Note: the PDK is modified. The flow below ran on ASAP7 with modified .lib files, in which the cells' delays, pin capacitances and power were randomly rescaled. The results are therefore not those of the original ASAP7. The other PDK files (.lef, .gds, wire RC) are unchanged.

**src/rtl/button_conditioner_pkg.sv**
```systemverilog
// rtl/button_conditioner_pkg.sv - shared debounce state encoding and default sizing
package button_conditioner_pkg;

  typedef enum logic [1:0] {
    IDLE      = 2'd0,
    ARMING    = 2'd1,
    HELD      = 2'd2,
    RELEASING = 2'd3
  } db_state_t;

  localparam int DB_CYCLES_DEF = 4;
  localparam int CNT_W_DEF     = 8;

endpackage

```
**src/rtl/sync_2ff.sv**
```systemverilog
// rtl/sync_2ff.sv - two-flop synchronizer for a single asynchronous level
module sync_2ff (
  input  logic clk,
  input  logic rst_n,
  input  logic d,
  output logic q
);

  logic meta;

  always_ff @(posedge clk or negedge rst_n) begin
    if (!rst_n) begin
      meta <= 1'b0;
      q    <= 1'b0;
    end else begin
      meta <= d;
      q    <= meta;
    end
  end

endmodule

```
**src/rtl/button_conditioner.sv**
```systemverilog
// rtl/button_conditioner.sv - debounced push-button level, one-shot press pulse and press counter
module button_conditioner
  import button_conditioner_pkg::*;
#(
  parameter int DB_CYCLES = DB_CYCLES_DEF,
  parameter int CNT_W     = CNT_W_DEF
) (
  input  logic             Clk,
  input  logic             Rst,
  input  logic             BtnRaw,
  output logic             B,
  output logic             Level,
  output logic [CNT_W-1:0] PressCnt
);

  localparam int DB_W = $clog2(DB_CYCLES);
  localparam logic [DB_W-1:0] DB_MAX = DB_W'(DB_CYCLES - 1);
  localparam logic [DB_W-1:0] DB_ONE = DB_W'(1);

  logic            sync;
  db_state_t       state, state_nxt;
  logic [DB_W-1:0] cnt, cnt_nxt;
  logic            b_nxt;

  sync_2ff u_sync (
    .clk   (Clk),
    .rst_n (Rst),
    .d     (BtnRaw),
    .q     (sync)
  );

  always_ff @(posedge Clk or negedge Rst) begin
    if (!Rst) begin
      state    <= IDLE;
      cnt      <= '0;
      B        <= 1'b0;
      PressCnt <= '0;
    end else begin
      state <= state_nxt;
      cnt   <= cnt_nxt;
      B     <= b_nxt;
      if (b_nxt) PressCnt <= PressCnt + CNT_W'(1);
    end
  end

  // The count of stable samples includes the one that left the resting state,
  // so acceptance happens on the DB_CYCLES-th consecutive stable Sync.
  always_comb begin
    state_nxt = state;
    cnt_nxt   = '0;
    b_nxt     = 1'b0;
    unique case (state)
      IDLE: begin
        if (sync) begin
          state_nxt = ARMING;
          cnt_nxt   = DB_ONE;
        end
      end
      ARMING: begin
        if (!sync) begin
          state_nxt = IDLE;
        end else if (cnt == DB_MAX) begin
          state_nxt = HELD;
          b_nxt     = 1'b1;
        end else begin
          cnt_nxt = cnt + DB_ONE;
        end
      end
      HELD: begin
        if (!sync) begin
          state_nxt = RELEASING;
          cnt_nxt   = DB_ONE;
        end
      end
      RELEASING: begin
        if (sync) begin
          state_nxt = HELD;
        end else if (cnt == DB_MAX) begin
          state_nxt = IDLE;
        end else begin
          cnt_nxt = cnt + DB_ONE;
        end
      end
      default: state_nxt = IDLE;
    endcase
  end

  assign Level = (state == HELD) || (state == RELEASING);

endmodule

```
**config.mk**
```make
export PLATFORM = asap7
export DESIGN_NAME = button_conditioner
export DESIGN_NICKNAME = d
export VERILOG_FILES = /design/src/rtl/button_conditioner_pkg.sv /design/src/rtl/sync_2ff.sv /design/src/rtl/button_conditioner.sv
export SDC_FILE = /design/constraint.sdc
export NUM_CORES = 1
export LEC_CHECK = 0
export BUFFER_PORTS_ARGS = -buffer_cell BUFx3_ASAP7_75t_R
export CAP_MARGIN = 5
export CORE_MARGIN = 1
export CORE_UTILIZATION = 30
export CORNER = WC
export CTS_CLUSTER_DIAMETER = 30
export DETAILED_ROUTE_END_ITERATION = 8
export HOLD_SLACK_MARGIN = 12.0
export PLACE_DENSITY = 0.49
export SYNTH_ARGS = -nofsm -noshare
export SYNTH_HDL_FRONTEND = slang
export SYNTH_SLANG_ARGS = --single-unit
export WC_NLDM_LIB_FILES = /design/modified/asap7sc7p5t_AO_RVT_SS_nldm_211120.lib /design/modified/asap7sc7p5t_INVBUF_RVT_SS_nldm_220122.lib /design/modified/asap7sc7p5t_OA_RVT_SS_nldm_211120.lib /design/modified/asap7sc7p5t_SIMPLE_RVT_SS_nldm_211120.lib /design/modified/asap7sc7p5t_SEQ_RVT_SS_nldm_220123.lib
```
**constraint.sdc**
```tcl
# times in ps, capacitances in fF
create_clock -name Clk -period 580 [get_ports Clk]
set_input_delay 116 -clock Clk [delete_from_list [all_inputs] [get_ports Clk]]
set_output_delay 116 -clock Clk [all_outputs]
set_load 1 [all_outputs]
```
**asap7_excerpts/config.mk**
```make
# Excerpt of asap7/config.mk
# A value set with ?= is a default, which the design's own settings replace.
export DONT_USE_CELLS          = *x1p*_ASAP7* *xp*_ASAP7*
export DONT_USE_CELLS          += SDF* ICG*
export IO_PLACER_H             ?= M4
export IO_PLACER_V             ?= M5
export PLACE_DENSITY ?= 0.60
export MIN_ROUTING_LAYER       ?= M2
export MIN_CLK_ROUTING_LAYER   ?= M4
export MAX_ROUTING_LAYER       ?= M7
```
**asap7_excerpts/tech.lef**
```lef
# Excerpt of asap7/lef/asap7_tech_1x_201209.lef
LAYER M1
  TYPE ROUTING ;
  DIRECTION VERTICAL ;
  PITCH 0.036 ;
  WIDTH 0.018 ;
END M1
LAYER M2
  TYPE ROUTING ;
  DIRECTION HORIZONTAL ;
  WIDTH 0.018 ;
  PITCH 0.045 0.036 ;
END M2
LAYER M3
  TYPE ROUTING ;
  DIRECTION VERTICAL ;
  PITCH 0.036 ;
  WIDTH 0.018 ;
END M3
LAYER M4
  TYPE ROUTING ;
  DIRECTION HORIZONTAL ;
  PITCH 0.048 ;
  WIDTH 0.024 ;
END M4
LAYER M5
  TYPE ROUTING ;
  DIRECTION VERTICAL ;
  PITCH 0.048 ;
  WIDTH 0.024 ;
END M5
LAYER M6
  TYPE ROUTING ;
  DIRECTION HORIZONTAL ;
  PITCH 0.064 ;
  WIDTH 0.032 ;
END M6
LAYER M7
  TYPE ROUTING ;
  DIRECTION VERTICAL ;
  PITCH 0.064 ;
  WIDTH 0.032 ;
  TYPE ROUTING ;
  DIRECTION VERTICAL ;
END M7
# Excerpt of asap7/lef/asap7sc7p5t_28_R_1x_220121a.lef
SITE asap7sc7p5t
  CLASS CORE ;
  SIZE 0.054 BY 0.270 ;
END asap7sc7p5t
```
**asap7_excerpts/setRC.tcl**
```tcl
# Excerpt of asap7/setRC.tcl
# kohm/um and fF/um, for estimates until the routed wires are extracted.
set_layer_rc -layer M2 -resistance 4.62311E-02 -capacitance 1.84542E-01
set_layer_rc -layer M3 -resistance 3.63251E-02 -capacitance 1.53955E-01
set_layer_rc -layer M4 -resistance 2.03083E-02 -capacitance 1.89434E-01
set_layer_rc -layer M5 -resistance 1.93005E-02 -capacitance 1.71593E-01
set_layer_rc -layer M6 -resistance 1.18619E-02 -capacitance 1.76146E-01
set_layer_rc -layer M7 -resistance 1.25311E-02 -capacitance 1.47030E-01
set_wire_rc -signal -resistance 3.23151E-02 -capacitance 1.73323E-01
set_wire_rc -clock -resistance 5.13971E-02 -capacitance 1.44549E-01
```
**asap7_excerpts/modified/cells.lib**
```liberty
/* Modified .lib (not the original ASAP7 values) */
/* An excerpt, not the whole library; the values are the modified ones that the flow read. It holds,
   for a selection of cell families, the type with the most total area after synthesis (run 1). Some
   cells of the worst setup path after layout (run 1) are included. Some of that path's arcs have
   their delay table, with only the index points near the path's slews and loads. Of an arc's
   conditions, only those that set its delay on the path are kept. Further tables are examples, with
   their first few index points only. All files have the units and conditions of the first.
   Everything else is left out. */
/* /design/modified/asap7sc7p5t_INVBUF_RVT_SS_nldm_220122.lib (modified) */
library (asap7sc7p5t_INVBUF_RVT_SS_nldm_211120) {
  delay_model : table_lookup;
  capacitive_load_unit (1,ff);
  leakage_power_unit : "1pW";
  time_unit : "1ps";
  voltage_unit : "1V";
  input_threshold_pct_fall : 50;
  input_threshold_pct_rise : 50;
  nom_voltage : 0.63;
  output_threshold_pct_fall : 50;
  output_threshold_pct_rise : 50;
  slew_lower_threshold_pct_fall : 10;
  slew_lower_threshold_pct_rise : 10;
  slew_upper_threshold_pct_fall : 90;
  slew_upper_threshold_pct_rise : 90;
  lu_table_template (delay_template_7x7_x1) {
    variable_1 : input_net_transition;
    variable_2 : total_output_net_capacitance;
  }
  power_lut_template (power_template_7x7_x1) {
    variable_1 : input_transition_time;
    variable_2 : total_output_net_capacitance;
  }
  cell (BUFx2_ASAP7_75t_R) {
    area : 0.0729;
    leakage_power () {
      value : 3507.77;
    }
    pin (Y) {
      direction : output;
      function : "A";
      timing () {
        related_pin : "A";
        timing_sense : positive_unate;
        timing_type : combinational;
        cell_rise (delay_template_7x7_x1) {
          index_1 ("5, 10");
          index_2 ("1.44, 2.88");
          values ( \
            "30.2648, 36.834", \
            "32.6172, 39.2157" \
          );
        }
      }
    }
    pin (A) {
      direction : input;
      capacitance : 0.420395;
    }
  }
  cell (INVx1_ASAP7_75t_R) {
    area : 0.04374;
    leakage_power () {
      value : 982.95;
    }
    pin (Y) {
      direction : output;
      function : "!A";
      timing () {
        related_pin : "A";
        timing_sense : negative_unate;
        timing_type : combinational;
        cell_rise (delay_template_7x7_x1) {
          index_1 ("5, 10");
          index_2 ("0.72, 1.44, 2.88");
          values ( \
            "12.3207, 18.1329, 29.6096", \
            "14.5148, 20.3671, 31.857" \
          );
        }
      }
      internal_power () {
        related_pin : "A";
        rise_power (power_template_7x7_x1) {
          index_1 ("5, 10, 20");
          index_2 ("0.72, 1.44");
          values ( \
            "0.0834142, 0.0847019", \
            "0.0810297, 0.0828652", \
            "0.0782975, 0.0795665" \
          );
        }
      }
    }
    pin (A) {
      direction : input;
      capacitance : 0.44565;
    }
  }
}
/* /design/modified/asap7sc7p5t_OA_RVT_SS_nldm_211120.lib (modified) */
library (asap7sc7p5t_OA_RVT_SS_nldm_211120) {
  lu_table_template (delay_template_7x7_x1) {
    variable_1 : input_net_transition;
    variable_2 : total_output_net_capacitance;
  }
  cell (OAI21x1_ASAP7_75t_R) {
    area : 0.11664;
    leakage_power () {
      value : 2061.95;
    }
    pin (Y) {
      direction : output;
      function : "(!A1 * !A2) + (!B)";
      timing () {
        related_pin : "A1";
        timing_sense : negative_unate;
        timing_type : combinational;
        cell_rise (delay_template_7x7_x1) {
          index_1 ("5, 10, 20");
          index_2 ("0.72, 1.44");
          values ( \
            "12.6942, 16.6222", \
            "13.8792, 17.7886", \
            "16.4207, 20.3398" \
          );
        }
      }
    }
    pin (A1) {
      direction : input;
      capacitance : 0.945981;
    }
    pin (A2) {
      direction : input;
      capacitance : 0.804418;
    }
    pin (B) {
      direction : input;
      capacitance : 1.07416;
    }
  }
}
/* /design/modified/asap7sc7p5t_SIMPLE_RVT_SS_nldm_211120.lib (modified) */
library (asap7sc7p5t_SIMPLE_RVT_SS_nldm_211120) {
  lu_table_template (delay_template_7x7_x1) {
    variable_1 : input_net_transition;
    variable_2 : total_output_net_capacitance;
  }
  power_lut_template (power_template_7x7_x1) {
    variable_1 : input_transition_time;
    variable_2 : total_output_net_capacitance;
  }
  cell (AND2x2_ASAP7_75t_R) {
    area : 0.08748;
    leakage_power () {
      value : 3500.61;
    }
    pin (Y) {
      direction : output;
      function : "(A * B)";
      timing () {
        related_pin : "A";
        timing_sense : positive_unate;
        timing_type : combinational;
        cell_rise (delay_template_7x7_x1) {
          index_1 ("5, 10");
          index_2 ("1.44, 2.88, 5.76");
          values ( \
            "28.0483, 33.6723, 43.5778", \
            "29.4617, 35.0829, 44.9954" \
          );
        }
      }
    }
    pin (A) {
      direction : input;
      capacitance : 0.331147;
    }
    pin (B) {
      direction : input;
      capacitance : 0.362887;
    }
  }
  cell (NAND2x1_ASAP7_75t_R) {
    area : 0.08748;
    leakage_power () {
      value : 1744.03;
    }
    pin (Y) {
      direction : output;
      function : "(!A) + (!B)";
      timing () {
        related_pin : "A";
        timing_sense : negative_unate;
        timing_type : combinational;
        cell_rise (delay_template_7x7_x1) {
          index_1 ("5, 10");
          index_2 ("0.72, 1.44");
          values ( \
            "17.2097, 22.6666", \
            "19.1, 24.6038" \
          );
        }
      }
    }
    pin (A) {
      direction : input;
      capacitance : 0.758417;
    }
    pin (B) {
      direction : input;
      capacitance : 0.758044;
    }
  }
  cell (OR3x1_ASAP7_75t_R) {
    area : 0.08748;
    pin (Y) {
      direction : output;
      function : "(A) + (B) + (C)";
      timing () {
        related_pin : "B";
        timing_sense : positive_unate;
        timing_type : combinational;
        cell_fall (delay_template_7x7_x1) {
          index_1 ("40, 80");
          index_2 ("2.88, 5.76");
          values ( \
            "66.4313, 82.4215", \
            "74.7156, 90.8378" \
          );
        }
      }
    }
    pin (A) {
      direction : input;
      capacitance : 0.527212;
    }
    pin (B) {
      direction : input;
      capacitance : 0.490467;
    }
    pin (C) {
      direction : input;
      capacitance : 0.490967;
    }
  }
  cell (OR4x1_ASAP7_75t_R) {
    area : 0.10206;
    leakage_power () {
      value : 1074.27;
    }
    pin (Y) {
      direction : output;
      function : "(A) + (B) + (C) + (D)";
      timing () {
        related_pin : "D";
        timing_sense : positive_unate;
        timing_type : combinational;
        cell_fall (delay_template_7x7_x1) {
          index_1 ("40, 80, 160");
          index_2 ("0.72, 1.44, 2.88, 5.76");
          values ( \
            "64.7786, 71.2936, 81.6834, 98.9045", \
            "70.4251, 77.0232, 87.4509, 104.772", \
            "77.4803, 84.413, 95.3072, 113.157" \
          );
        }
      }
    }
    pin (A) {
      direction : input;
      capacitance : 0.531828;
    }
    pin (B) {
      direction : input;
      capacitance : 0.489485;
    }
    pin (C) {
      direction : input;
      capacitance : 0.485619;
    }
    pin (D) {
      direction : input;
      capacitance : 0.503948;
    }
  }
  cell (TIEHIx1_ASAP7_75t_R) {
    area : 0.04374;
    leakage_power () {
      value : 1.57993;
    }
    pin (H) {
      direction : output;
      function : "1";
    }
  }
  cell (XNOR2x1_ASAP7_75t_R) {
    area : 0.17496;
    leakage_power () {
      value : 5949.3;
    }
    pin (Y) {
      direction : output;
      function : "(A * B) + (!A * !B)";
      timing () {
        related_pin : "B";
        timing_sense : negative_unate;
        timing_type : combinational;
        when : "!A";
        cell_rise (delay_template_7x7_x1) {
          index_1 ("20, 40");
          index_2 ("0.72, 1.44");
          values ( \
            "17.683, 22.1708", \
            "21.547, 26.72" \
          );
        }
      }
      internal_power () {
        related_pin : "B";
        when : "!A";
        rise_power (power_template_7x7_x1) {
          index_1 ("5, 10, 20");
          index_2 ("0.72, 1.44, 2.88");
          values ( \
            "0.218029, 0.218812, 0.219453", \
            "0.215586, 0.216338, 0.217765", \
            "0.213173, 0.214334, 0.215825" \
          );
        }
      }
    }
    pin (A) {
      direction : input;
      capacitance : 1.04482;
    }
    pin (B) {
      direction : input;
      capacitance : 1.05144;
    }
  }
}
/* /design/modified/asap7sc7p5t_SEQ_RVT_SS_nldm_220123.lib (modified) */
library (asap7sc7p5t_SEQ_RVT_SS_nldm_220123) {
  lu_table_template (delay_template_7x7) {
    variable_1 : input_net_transition;
    variable_2 : total_output_net_capacitance;
  }
  power_lut_template (passive_power_template_7x1) {
    variable_1 : input_transition_time;
  }
  cell (DFFASRHQNx1_ASAP7_75t_R) {
    area : 0.37908;
    leakage_power () {
      value : 5966.54;
    }
    pin (QN) {
      direction : output;
      function : "IQN";
      timing () {
        related_pin : "CLK";
        timing_sense : non_unate;
        timing_type : rising_edge;
        cell_fall (delay_template_7x7) {
          index_1 ("20, 40, 80, 160");
          index_2 ("1.44, 2.88");
          values ( \
            "129.512, 148.829", \
            "138.902, 158.232", \
            "153.933, 173.264", \
            "175.237, 194.562" \
          );
        }
      }
    }
    pin (CLK) {
      direction : input;
      capacitance : 0.390584;
      internal_power () {
        when : "(!D * !RESETN * !SETN * !QN)";
        rise_power (passive_power_template_7x1) {
          index_1 ("5, 10");
          values ( \
            "0.331138, 0.328686" \
          );
        }
      }
    }
    pin (D) {
      direction : input;
      capacitance : 0.47503;
    }
    pin (RESETN) {
      direction : input;
      capacitance : 0.633622;
    }
    pin (SETN) {
      direction : input;
      capacitance : 0.923769;
    }
    ff (IQN,IQNN) {
      clear : "!SETN";
      clocked_on : "CLK";
      next_state : "!D";
      preset : "!RESETN";
    }
  }
}
```
The following results are with the modified .lib, not the original.
# == Use of the excerpt's cells after synthesis (run 1) ==
# synth_cells_by_type
cell_type,count,area_um2
DFFASRHQNx1,15,5.686
XNOR2x1,4,0.700
INVx1,14,0.612
OR4x1,4,0.408
OR3x1,4,0.350
AND2x2,3,0.262
OAI21x1,2,0.233
NAND2x1,1,0.087
BUFx2,1,0.073
TIEHIx1,1,0.044
other types (4),7,0.933
all cells,56,9.390

# == Slew, load and delay along the final worst setup path (run 1) ==
# Loads are pin plus wire capacitance. Wire resistance can move a delay away from a plain table lookup.
# layout_path_start
kind,reg-to-reg
launch_clock_arrival_ps,75.2
# layout_path_arcs
cell_type,arc,edge_in_out,input_wire_delay_ps,input_slew_ps,fanout,output_load_fF,cell_delay_ps
DFFASRHQNx1,CLK to QN,rise to fall,0.0,46.2,3,1.99,148.5
OR3x1,B to Y,fall to fall,0.3,70.1,5,3.06,73.5
OR4x1,D to Y,fall to fall,0.4,45.0,7,5.12,95.2
OR4x1,D to Y,fall to fall,1.1,71.9,1,1.25,74.1
XNOR2x1,B to Y,fall to rise,0.1,30.2,1,0.57,18.7
# layout_path_end
arrival_time_ps,487.0
required_ps,618.9
slack_ps,131.9

The following results are with the modified .lib, not the original.
==> results of run 1 <==
cell type report:
type,count,share of cell area
multi-input cells,25,0.239
flip-flops and latches,15,0.457
repair buffers,12,0.0844
inverters,14,0.0492
tie cells,15,0.0528
clock buffers,4,0.0234
well taps,40,0.0938
flip-flops by register name, summed over array words and instances, names as in the netlist:
signal,cells
B,1
PressCnt,8
cnt,2
state,2
u_sync.meta,1
u_sync.q,1
worst register-to-register path, stage by stage (launching register included):
cell         delay, ps
DFFASRHQNx1        149
OR3x1               74
OR4x1               96
OR4x1               75
XNOR2x1             19
placed cells by master, fill, tap and decap left out:
cell type	synthesis	final
AND2x2	3	3
AND3x1	1	1
BUFx2	1	4
BUFx3	0	12
DFFASRHQNx1	15	15
INVx1	14	14
NAND2x1	1	1
OA21x2	2	2
OAI21x1	2	2
OR3x1	4	4
OR4x1	4	4
TIEHIx1	1	15
XNOR2x1	4	4
XNOR2x2	2	2
XOR2x2	2	2
where the power goes:
part	leakage (uW)	internal [uW]	switching (uW)
Combinational	0.149	11.1	6.31
Sequential	0.0459	38.5	3.88
Clock	0.00702	4.55	6.46
Total	0.202	54.1	16.6
logic make-up (layout without fill, tap and decap cells):
group | Yosys count | after routing | synth area share
xor gates and xnor gates | 8 | 8 | 0.143
and+or+nand+nor | 13 | 13 | 0.127
AOI/OAI and AO/OA | 4 | 4 | 0.0466
other | 1 | 15 | 0.00466
buffers and inverters | 15 | 30 | 0.0730
DFF | 15 | 15 | 0.606
routing by layer:
| metal | share of wire | track usage | vias to the layer above |
|---|---|---|---|
| M1 | - | - | 205 |
| M2 | 0.39 | 0.0596 | 291 |
| M3 | 0.44 | 0.0505 | 23 |
| M4 | 0.10 | 0.0171 | 10 |
| M5 | 0.056 | 0.0204 | 0 |
| M6 | 0 | 0 | 0 |
| M7 | 0 | 0 | - |
worst paths after layout:
path	to	slack, ps	depth (start not counted)
worst max-delay path	PressCnt[4]	132	4
worst min-delay path	cnt[1]	18	1
worst max register to register	PressCnt[4]	132	4
worst min register to register	u_sync.q	92	1
max in group asynchronous	PressCnt[4]	527	1
min in group Clk	u_sync.meta	25	1
metrics by stage:
step / worst slack, ps / cell area [um2]
after global routing: 114 / 12.4
after floorplan: 159 / 10.0
after global placement: 142 / 12.1
after CTS: 129 / 12.4
after detailed placement: 138 / 12.1
final: 132 / 12.4
==> qor.yml, run 1 <==
clock_tree:
  post-cts-setup-buffers: 0
  cts.clk_slew.worst_paths_ps: 46
  clockBufferDepth: 2
  cts_hold_buf: 0
  cts_resized: 0
  cts_tree: "done"
  clk_latency_ps: 75
  clock-sinks: 15
  cts_buffers: 3
  htreeDepth: 1
  root_buffer: "BUFx2"
floorplan:
  start_util: 0.313
  rows: 20
  fp.dieW_um: 7.59
  dieArea_um2: 57.7
  core-area_um2: 30.0
  die_y_um: 7.59
  ioPinCount: 13
pwr:
  power.total_uw: 71.0
  p_per_area_nw_per_um2: 5700
  max-vdd-ir-drop_mv: 3.69
  total_leakage_power_uw: 0.202
synth:
  synth_top_cell_by_area: "DFFASRHQNx1"
  synth_commonest_cells: "15 x DFFASRHQNx1, 14 x INVx1, 4 x OR3x1, 4 x OR4x1, 4 x XNOR2x1"
  ys_ff_latch: 15
  syn_avg_cell_area_um2: 0.168
  yosysTopAreaCellShare: 0.606
  ys_types: 14
  synthArstFlopShare: 1.00
  netlist_instances: 56
  synth_area_um2: 9.39
  yosysMostFrequentCell: "DFFASRHQNx1"
  ys_warn_count: 1
  synth.area.top_cells: "DFFASRHQNx1 61%, XNOR2x1 7.5%, INVx1 6.5%"
  ys.flop_type: "DFFASRHQNx1"
  ys_seq_area_frac: 0.606
timing:
  hold_slack_ps: 18.4
  rsz0062_at_grt: "no"
  finClkSkew_ps: 6.10
  layout_min_cycle_time_ps: 448
  worst_slew_pin_slew_ps: 98.5
  slew_viol_final: 0
  fmax_ghz: 2.23
  fin_setup_tns_ps: 0
  period_share: 0.773
  slew_headroom: 0.692
  final_hold_viol_count: 0
  setup_viol_count_final: 0
critical_path:
  crit_type: "reg -> reg"
  cp_slowest_cell: "DFFASRHQNx1"
  cp_slowest_stage_delay_ps: 149
  regToRegStartpoint: "cnt[0]"
  cp.required_ps: 619
  cp_num_buf_inv: 0
  crit_top_cell: "OR4x1"
  cp_top_family: "simple AND/OR/NAND/NOR gates"
  cp-start-kind: "register"
  path_cells: "OR3x1 > OR4x1 > OR4x1 > XNOR2x1"
  end_kind: "register"
  worstPathArrival_ps: 487
  crit_path_start: "cnt[0]"
  cp_max_fo: 7
placement:
  placed_cells: 121
  port_buffers: 12
  gp_congestion: 0.466
  hpwl_um: 99.5
worst_hold_path:
  hold_class: "in -> async"
routing:
  wl_m3_um: 56
  wl_um: 126
  drtIter0Drc: 17
  avgRoutedWirePerCell_um: 1.01
  ant_nets: 0
  wl_m4_um: 13
  vias: 529
  vias_per_cell: 4.23
  m2_length_um: 49
  first_pass_iters: 4
  drc: 0
global_routing:
  grt_pass1_vias: 486
  grt_overflow_total: 0
  grt_use_total: 0.0294
  grt_max_degree: 16
  grt_pass1_wl_um: 203
outcome:
  status: "finished clean"
layout:
  final_core_util: 0.414
  drive_gt1_frac: 0.294
  area.sequential_um2: 5.69
  syn_to_final_growth_pct: 32.4
  fin_cells: 125
  diodes: 0
  fillers: 171
  layout.nets: 89
  multi_input_area_um2: 2.97
flow_run:
  drv_cap: 0
Note: power is estimated with default switching activity, not from simulation.
==> run 2, diff against run 1 <==
--- a/config.mk
+++ b/config.mk
@@ -5,6 +5,7 @@
 export SDC_FILE = /design/constraint.sdc
 export NUM_CORES = 1
 export LEC_CHECK = 0
+export ABC_AREA = 1
 export BUFFER_PORTS_ARGS = -buffer_cell BUFx3_ASAP7_75t_R
 export CAP_MARGIN = 5
 export CORE_MARGIN = 1
@@ -13,7 +14,7 @@
 export CTS_CLUSTER_DIAMETER = 30
 export DETAILED_ROUTE_END_ITERATION = 8
 export HOLD_SLACK_MARGIN = 12.0
-export PLACE_DENSITY = 0.49
+export PLACE_DENSITY = 0.5
 export SYNTH_ARGS = -nofsm -noshare
 export SYNTH_HDL_FRONTEND = slang
 export SYNTH_SLANG_ARGS = --single-unit
==> constraint.sdc (replaced) <==
# times in ps, capacitances in fF
create_clock -name Clk -period 381 [get_ports Clk]
set_input_delay 76.2 -clock Clk [delete_from_list [all_inputs] [get_ports Clk]]
set_output_delay 76.2 -clock Clk [all_outputs]
set_load 1 [all_outputs]
The following results are with the modified .lib, not the original.
==> run 2 against run 1 <==
Effect of this change:
- the run now ends with negative setup slack unresolved
- combinational power rose to 2.9 times the previous value
- power is 85% higher
- sequential power up 50%
- register-to-register slack got worse by 110 ps
- synthesized cell count up 29%
==> qor.yml, run 2 <==
routing:
  avgRoutedWirePerCell_um: 1.13  # +12%
  vias: 739  # +40%
  drtIter0Drc: 13  # -4
  wl_um: 186  # +48%
  vias_per_cell: 4.48  # +5.8%
  ant_nets: 0  # unchanged
  first_pass_iters: 2  # -2
  drc: 0  # unchanged
critical_path:
  cp.required_ps: 305  # -314 ps
  cp_slowest_stage_delay_ps: 138  # -11 ps
  cp_top_family: "flip-flops"
  crit_type: "reg -> out"
  cp_slowest_cell: "DFFASRHQNx1"
  path_cells: "BUFx3 > INVx3 > BUFx6f"
  cp-start-kind: "register"
  worstPathArrival_ps: 313  # -174 ps
  end_kind: "output pin"
  cp_max_fo: 2  # -5
  cp_num_buf_inv: 3  # +3
timing:
  slew_headroom: 0.642  # -0.0501
  period_share: 1.02
  worst_slew_pin_slew_ps: 115  # +16.0 ps
  finClkSkew_ps: 6.10  # +0.00199 ps
  layout_min_cycle_time_ps: 389
  hold_slack_ps: 39.8  # +21.3 ps
  fin_setup_tns_ps: -14.4  # -14.4 ps
  rsz0062_at_grt: "yes"
  setup_viol_count_final: 2  # +2
  slew_viol_final: 0  # unchanged
  fmax_ghz: 2.57
  final_hold_viol_count: 0  # unchanged
  setup_ws_ps: -7.95  # -140 ps
global_routing:
  grt.busiest_layer: "M2"
  grt_use_total: 0.0361  # +0.00673
  grt_use_m2: 0.0782  # +0.0186
  grt_max_degree: 16  # unchanged
  grt_overflow_total: 0  # unchanged
  grt_pass1_vias: 724  # +49%
  grt_pass1_wl_um: 306  # +51%
  use_m4: 0.0149  # -0.00225
  m3_usage: 0.0695  # +0.0191
clock_tree:
  clock-sinks: 15  # unchanged
  cts.clk_slew.worst_paths_ps: 52  # +6 ps
  clk_latency_ps: 78  # +3 ps
  clockBufferDepth: 2  # unchanged
  root_buffer: "BUFx2"
  cts_buffers: 3  # unchanged
  cts_tree: "done"
  htreeDepth: 1  # unchanged
synth:
  yosysMostFrequentCell: "DFFASRHQNx1"
  syn_avg_cell_area_um2: 0.158  # -5.8%
  ys_warn_count: 1  # unchanged
  synth_area_um2: 11.4  # +21%
  synthArstFlopShare: 1.00  # unchanged
  ys_ff_latch: 15  # unchanged
  ys_seq_area_frac: 0.500  # -0.106
  yosysTopAreaCellShare: 0.500  # -0.106
  ys.flop_type: "DFFASRHQNx1"
  synth.area.top_cells: "DFFASRHQNx1 50%, INVx1 4.2%, NAND3x1 4.2%"
  netlist_instances: 72  # +29%
  synth_commonest_cells: "15 x DFFASRHQNx1, 11 x INVx1, 5 x NAND2x1, 5 x NOR2x1"
  synth_top_cell_by_area: "DFFASRHQNx1"
  ys_types: 26  # +12
pwr:
  max-vdd-ir-drop_mv: 2.51  # -32%
  p_per_area_nw_per_um2: 8000  # +40%
  total_leakage_power_uw: 0.308  # +53%
flow_run:
  drv_cap: 0  # unchanged
outcome:
  violations: "negative setup slack"
  status: "finished, violations left"
layout:
  largest_reg_flops: 8  # unchanged
  final_common_cell: "BUFx3"
  diodes: 0  # unchanged
  drive_gt1_frac: 0.488  # +0.193
  regMostFlops: "PressCnt"
  fillers: 191  # +12%
  layout.nets: 125  # +40%
  top_regs: "PressCnt (8), cnt (2), state (2)"
  syn_to_final_growth_pct: 44.1
  final_cell_mix: "29 x BUFx3, 15 x DFFASRHQNx1, 15 x TIEHIx1"
floorplan:
  fp.dieW_um: 8.16  # +7.4%
  core-area_um2: 36.2  # +21%
  dieArea_um2: 66.5  # +15%
  start_util: 0.314  # +0.00111
  ioPinCount: 13  # unchanged
  rows: 22  # +10%
  die_y_um: 8.16  # +7.4%
placement:
  post-place-ws_ps: 10.1  # -128 ps
  port_buffers: 12  # unchanged
  hpwl_um: 128  # +28%
  gp_congestion: 0.458  # -1.8%
worst_hold_path:
  hold_class: "in -> async"
[run 2: final cells by class]
class	instances	area [um2]	area share
multi-input cells	40	4.84	0.295
repair buffers	34	2.97	0.181
inverters	13	0.656	0.0400
well taps	44	1.28	0.0783
tie cells	15	0.656	0.0400
clock buffers	3	0.219	0.0133
clock inverters	1	0.0729	0.00445
flip-flops and latches	15	5.69	0.347
[run 2: worst reg2reg max path, stage delays in order (launching register included)]
cell,delay [ps]
DFFASRHQNx1,137
BUFx3,48
BUFx3,36
NAND3x2,43
OR2x2,46
AND2x4,27
[run 2: metal layers]
| layer | part of all wire | wire (um) |
|---|---|---|
| M6 | 0 | 0 |
| M5 | 0.022 | 4 |
| M3 | 0.49 | 92 |
| M7 | 0 | 0 |
| M2 | 0.42 | 79 |
| M4 | 0.054 | 10 |
[run 2: path summary, 6_finish.rpt]
check | end | start | cells past startpoint | slack [ps]
max | PressCnt[0] | PressCnt[0] | 3 | -8
min | PressCnt[1] | Rst | 3 | 40
max reg2reg | PressCnt[2] | state[1] | 5 | 19
min reg2reg | u_sync.q | u_sync.meta | 1 | 86
max in group asynchronous | u_sync.meta | Rst | 3 | 297
min in group Clk | u_sync.meta | BtnRaw | 3 | 48
[run 2: logic make-up (layout without fill, tap and decap cells)]
family | after synthesis | in the layout | share of synthesized area
AOI/OAI and AO/OA | 10 | 10 | 0.104
other | 1 | 15 | 0.00385
xor gates and xnor gates | 4 | 4 | 0.0577
and+or+nand+nor | 25 | 26 | 0.233
buffers and inverters | 17 | 51 | 0.101
DFF | 15 | 15 | 0.500
[run 2: stage by stage]
stage,cell area [um2],utilization,power (uW),std cells
floorplan,12.0,-,89.5,86
global placement,14.0,0.387,99.2,141
detailed placement,14.0,0.387,99.5,141
CTS,15.5,0.428,127,158
global route,16.4,0.452,136,165
finish,16.4,0.452,131,165
[run 2: what timing repair did]
action                                 in CTS  in global routing
endpoints found under the hold margin      16                  1
cloned                                      0                  1
hold buffers                                3                  1
setup endpoints to repair                   7                  8
resized for setup                           5                  3
setup buffers                              10                  6
pin swaps                                   0                  1
[run 2: power by group]
part | switching (uW) | total, uW | internal (uW)
combinational | 20.5 | 50.1 | 29.4
sequential | 5.32 | 63.6 | 58.2
clock | 11.3 | 17.4 | 6.08
total | 37.1 | 131 | 93.7
==> run 3, diff against run 2 <==
--- a/config.mk
+++ b/config.mk
@@ -14,7 +14,8 @@
 export CTS_CLUSTER_DIAMETER = 30
 export DETAILED_ROUTE_END_ITERATION = 8
 export HOLD_SLACK_MARGIN = 12.0
-export PLACE_DENSITY = 0.5
+export PLACE_DENSITY = 0.48
+export RECOVER_POWER = 25
 export SYNTH_ARGS = -nofsm -noshare
 export SYNTH_HDL_FRONTEND = slang
 export SYNTH_SLANG_ARGS = --single-unit
==> constraint.sdc (replaced) <==
# times in ps, capacitances in fF
create_clock -name Clk -period 410 [get_ports Clk]
set_input_delay 82 -clock Clk [delete_from_list [all_inputs] [get_ports Clk]]
set_output_delay 82 -clock Clk [all_outputs]
set_load 1 [all_outputs]
The following results are with the modified .lib, not the original.
==> run 3 against run 2 <==
Effect of this change:
- non-clock buffer count fell by 12
- setup slack improved by 22 ps
- final cell count fell by 7.9%
- die area did not move
- worst hold slack improved by 9.0 ps
- sequential cell count did not move
- largest power group unchanged
- first-iteration DRC count fell by 31%
- register-to-register slack improved by 9.9 ps
- global-route usage fell by 0.10 points
- the flow now finishes without violations
==> qor.yml, run 3 (synthesis gave the netlist of run 2 again) <==
timing:
  finClkSkew_ps: 6.04  # -0.0608 ps
  setup_viol_count_final: 0  # -2
  slew_headroom: 0.635  # -0.00708
  slew_viol_final: 0  # unchanged
  fmax_ghz: 2.53
  fin_setup_tns_ps: 0  # +14.4 ps
  rsz0062_at_grt: "no"
  period_share: 0.965
  final_hold_viol_count: 0  # unchanged
  worst_slew_pin_slew_ps: 117  # +2.27 ps
  layout_min_cycle_time_ps: 396
clock_tree:
  cts_tree: "done"
  htreeDepth: 1  # unchanged
  cts.clk_slew.worst_paths_ps: 53  # about the same
  clockBufferDepth: 2  # unchanged
  clock-sinks: 15  # unchanged
  clk_latency_ps: 78  # about the same
  cts_resized: 0  # -5
  cts_buffers: 3  # unchanged
  root_buffer: "BUFx2"
floorplan:
  rows: 22  # unchanged
  dieArea_um2: 66.5  # unchanged
  core-area_um2: 36.2  # unchanged
  start_util: 0.314  # unchanged
  die_y_um: 8.16  # unchanged
  fp.dieW_um: 8.16  # unchanged
  ioPinCount: 13  # unchanged
critical_path:
  path_cells: "INVx1 > BUFx3"
  worstPathArrival_ps: 314  # about the same
  cp_slowest_stage_delay_ps: 165  # +27 ps
  cp_top_family: "flip-flops"
  crit_cells: 2  # -1
  cp_slowest_cell: "DFFASRHQNx1"
  crit_type: "reg -> out"
  cp-start-kind: "register"
  cp_num_buf_inv: 2  # -1
  cp_max_fo: 3  # +1
  reg2reg_depth: 4  # -1
  cp.required_ps: 328  # +23 ps
  end_kind: "output pin"
pwr:
  p_seq_frac: 0.560  # +0.075
  total_leakage_power_uw: 0.247  # -20%
  p_per_area_nw_per_um2: 7270  # -9.1%
  p_clk_frac: 0.150  # +0.018
  p_switching_uw: 30.5  # -18%
  pwr-share-comb: 0.290  # -0.092
  p_sw_frac: 0.282  # -0.000940
  power.internal_uw: 77.3  # -17%
  max-vdd-ir-drop_mv: 2.21  # -12%
flow_run:
  drv_cap: 0  # unchanged
layout:
  final_cell_mix: "17 x BUFx3, 15 x DFFASRHQNx1, 15 x TIEHIx1"
  final_common_cell: "BUFx3"
  top_regs: "PressCnt (8), cnt (2), state (2)"
  largest_reg_flops: 8  # unchanged
  design_area_um2: 14.9  # -9.3%
  diodes: 0  # unchanged
  regMostFlops: "PressCnt"
  drive_gt1_frac: 0.380  # -0.108
  layout.nets: 112  # -10%
  syn_to_final_growth_pct: 30.6
routing:
  drtIter0Drc: 9  # -4
  avgRoutedWirePerCell_um: 1.16  # +2.7%
  drc: 0  # unchanged
  vias: 684  # -7.4%
  wl_um: 176  # -5.4%
  ant_nets: 0  # unchanged
  first_pass_iters: 2  # unchanged
  vias_per_cell: 4.50  # +0.47%
global_routing:
  grt_overflow_total: 0  # unchanged
  grt_pass1_wl_um: 288  # -5.9%
  grt_max_degree: 16  # unchanged
  grt_pass1_vias: 654  # -9.7%
  grt_use_total: 0.0351  # -0.00101
worst_hold_path:
  hold_class: "in -> async"
placement:
  port_buffers: 12  # unchanged
  placed_cell_area_um2: 13.9  # -1.2%
  gp_congestion: 0.458  # about the same
  hpwl_um: 131  # +2.1%
outcome:
  status: "finished clean"
==> run 3: final timing paths <==
check	start	end	slack, ps
worst max-delay path	PressCnt[1]	PressCnt[1]	14
worst min-delay path	Rst	PressCnt[4]	49
worst max register to register	cnt[0]	PressCnt[2]	28
worst min register to register	u_sync.meta	u_sync.q	91
max in group asynchronous	Rst	PressCnt[7]	320
min in group Clk	BtnRaw	u_sync.meta	53
==> run 3: metrics by stage <==
step / hold slack (ps) / instances / util / worst slack (ps) / power [uW]
floorplan: 43.6 / 86 / - / 52.8 / 83.1
global route: 45.3 / 152 / 0.410 / 0.0126 / 112
finish: 48.7 / 152 / 0.410 / 14.5 / 108
global placement: 85.6 / 139 / 0.382 / 44.8 / 89.8
detailed placement: 86.1 / 139 / 0.382 / 38.0 / 90.2
CTS: 15.1 / 148 / 0.401 / 1.34 / 108
==> run 3: layout make-up <==
cell class                      instances  area, um2
Tap cell                               44       1.28
Fill cell                             200       21.4
Tie cell                               15      0.656
Multi-Input combinational cell         39       4.49
Clock buffer                            3      0.219
Clock inverter                          1     0.0729
Inverter                               13      0.598
Sequential cell                        15       5.69
Timing Repair Buffer                   22       1.85
==> run 3: per-layer routing <==
| layer | vias to the layer above | track usage | wire length, um |
|---|---|---|---|
| M7 | - | 0 | 0 |
| M6 | 0 | 0 | 0 |
| M5 | 0 | 0.0234 | 7 |
| M4 | 7 | 0.00991 | 8 |
| M3 | 19 | 0.0624 | 85 |
| M2 | 382 | 0.0785 | 74 |
| M1 | 276 | - | - |
==> run 3: worst reg2reg max path, stage delays in order, from the launching register on <==
cell and delay, ps:
DFFASRHQNx1 158, NOR2x2 47, NAND3x1 65, OR2x2 55, AND2x4 27
==> run 3: timing repair <==
action	CTS	global route
endpoints found under the hold margin	16	1
hold buffers	3	1
setup buffers	2	3
setup endpoints to repair	2	2
==> run 3: power groups by stage <==
stage	logic [uW]	registers (uW)	clock network, uW
6_report	31.3	60.5	16.2
5_1_grt	33.0	61.2	18.0
4_1_cts	29.3	61.4	17.0
3_5_place_dp	26.7	63.4	0
3_3_place_gp	26.4	63.4	0
2_1_floorplan	20.2	63.0	0
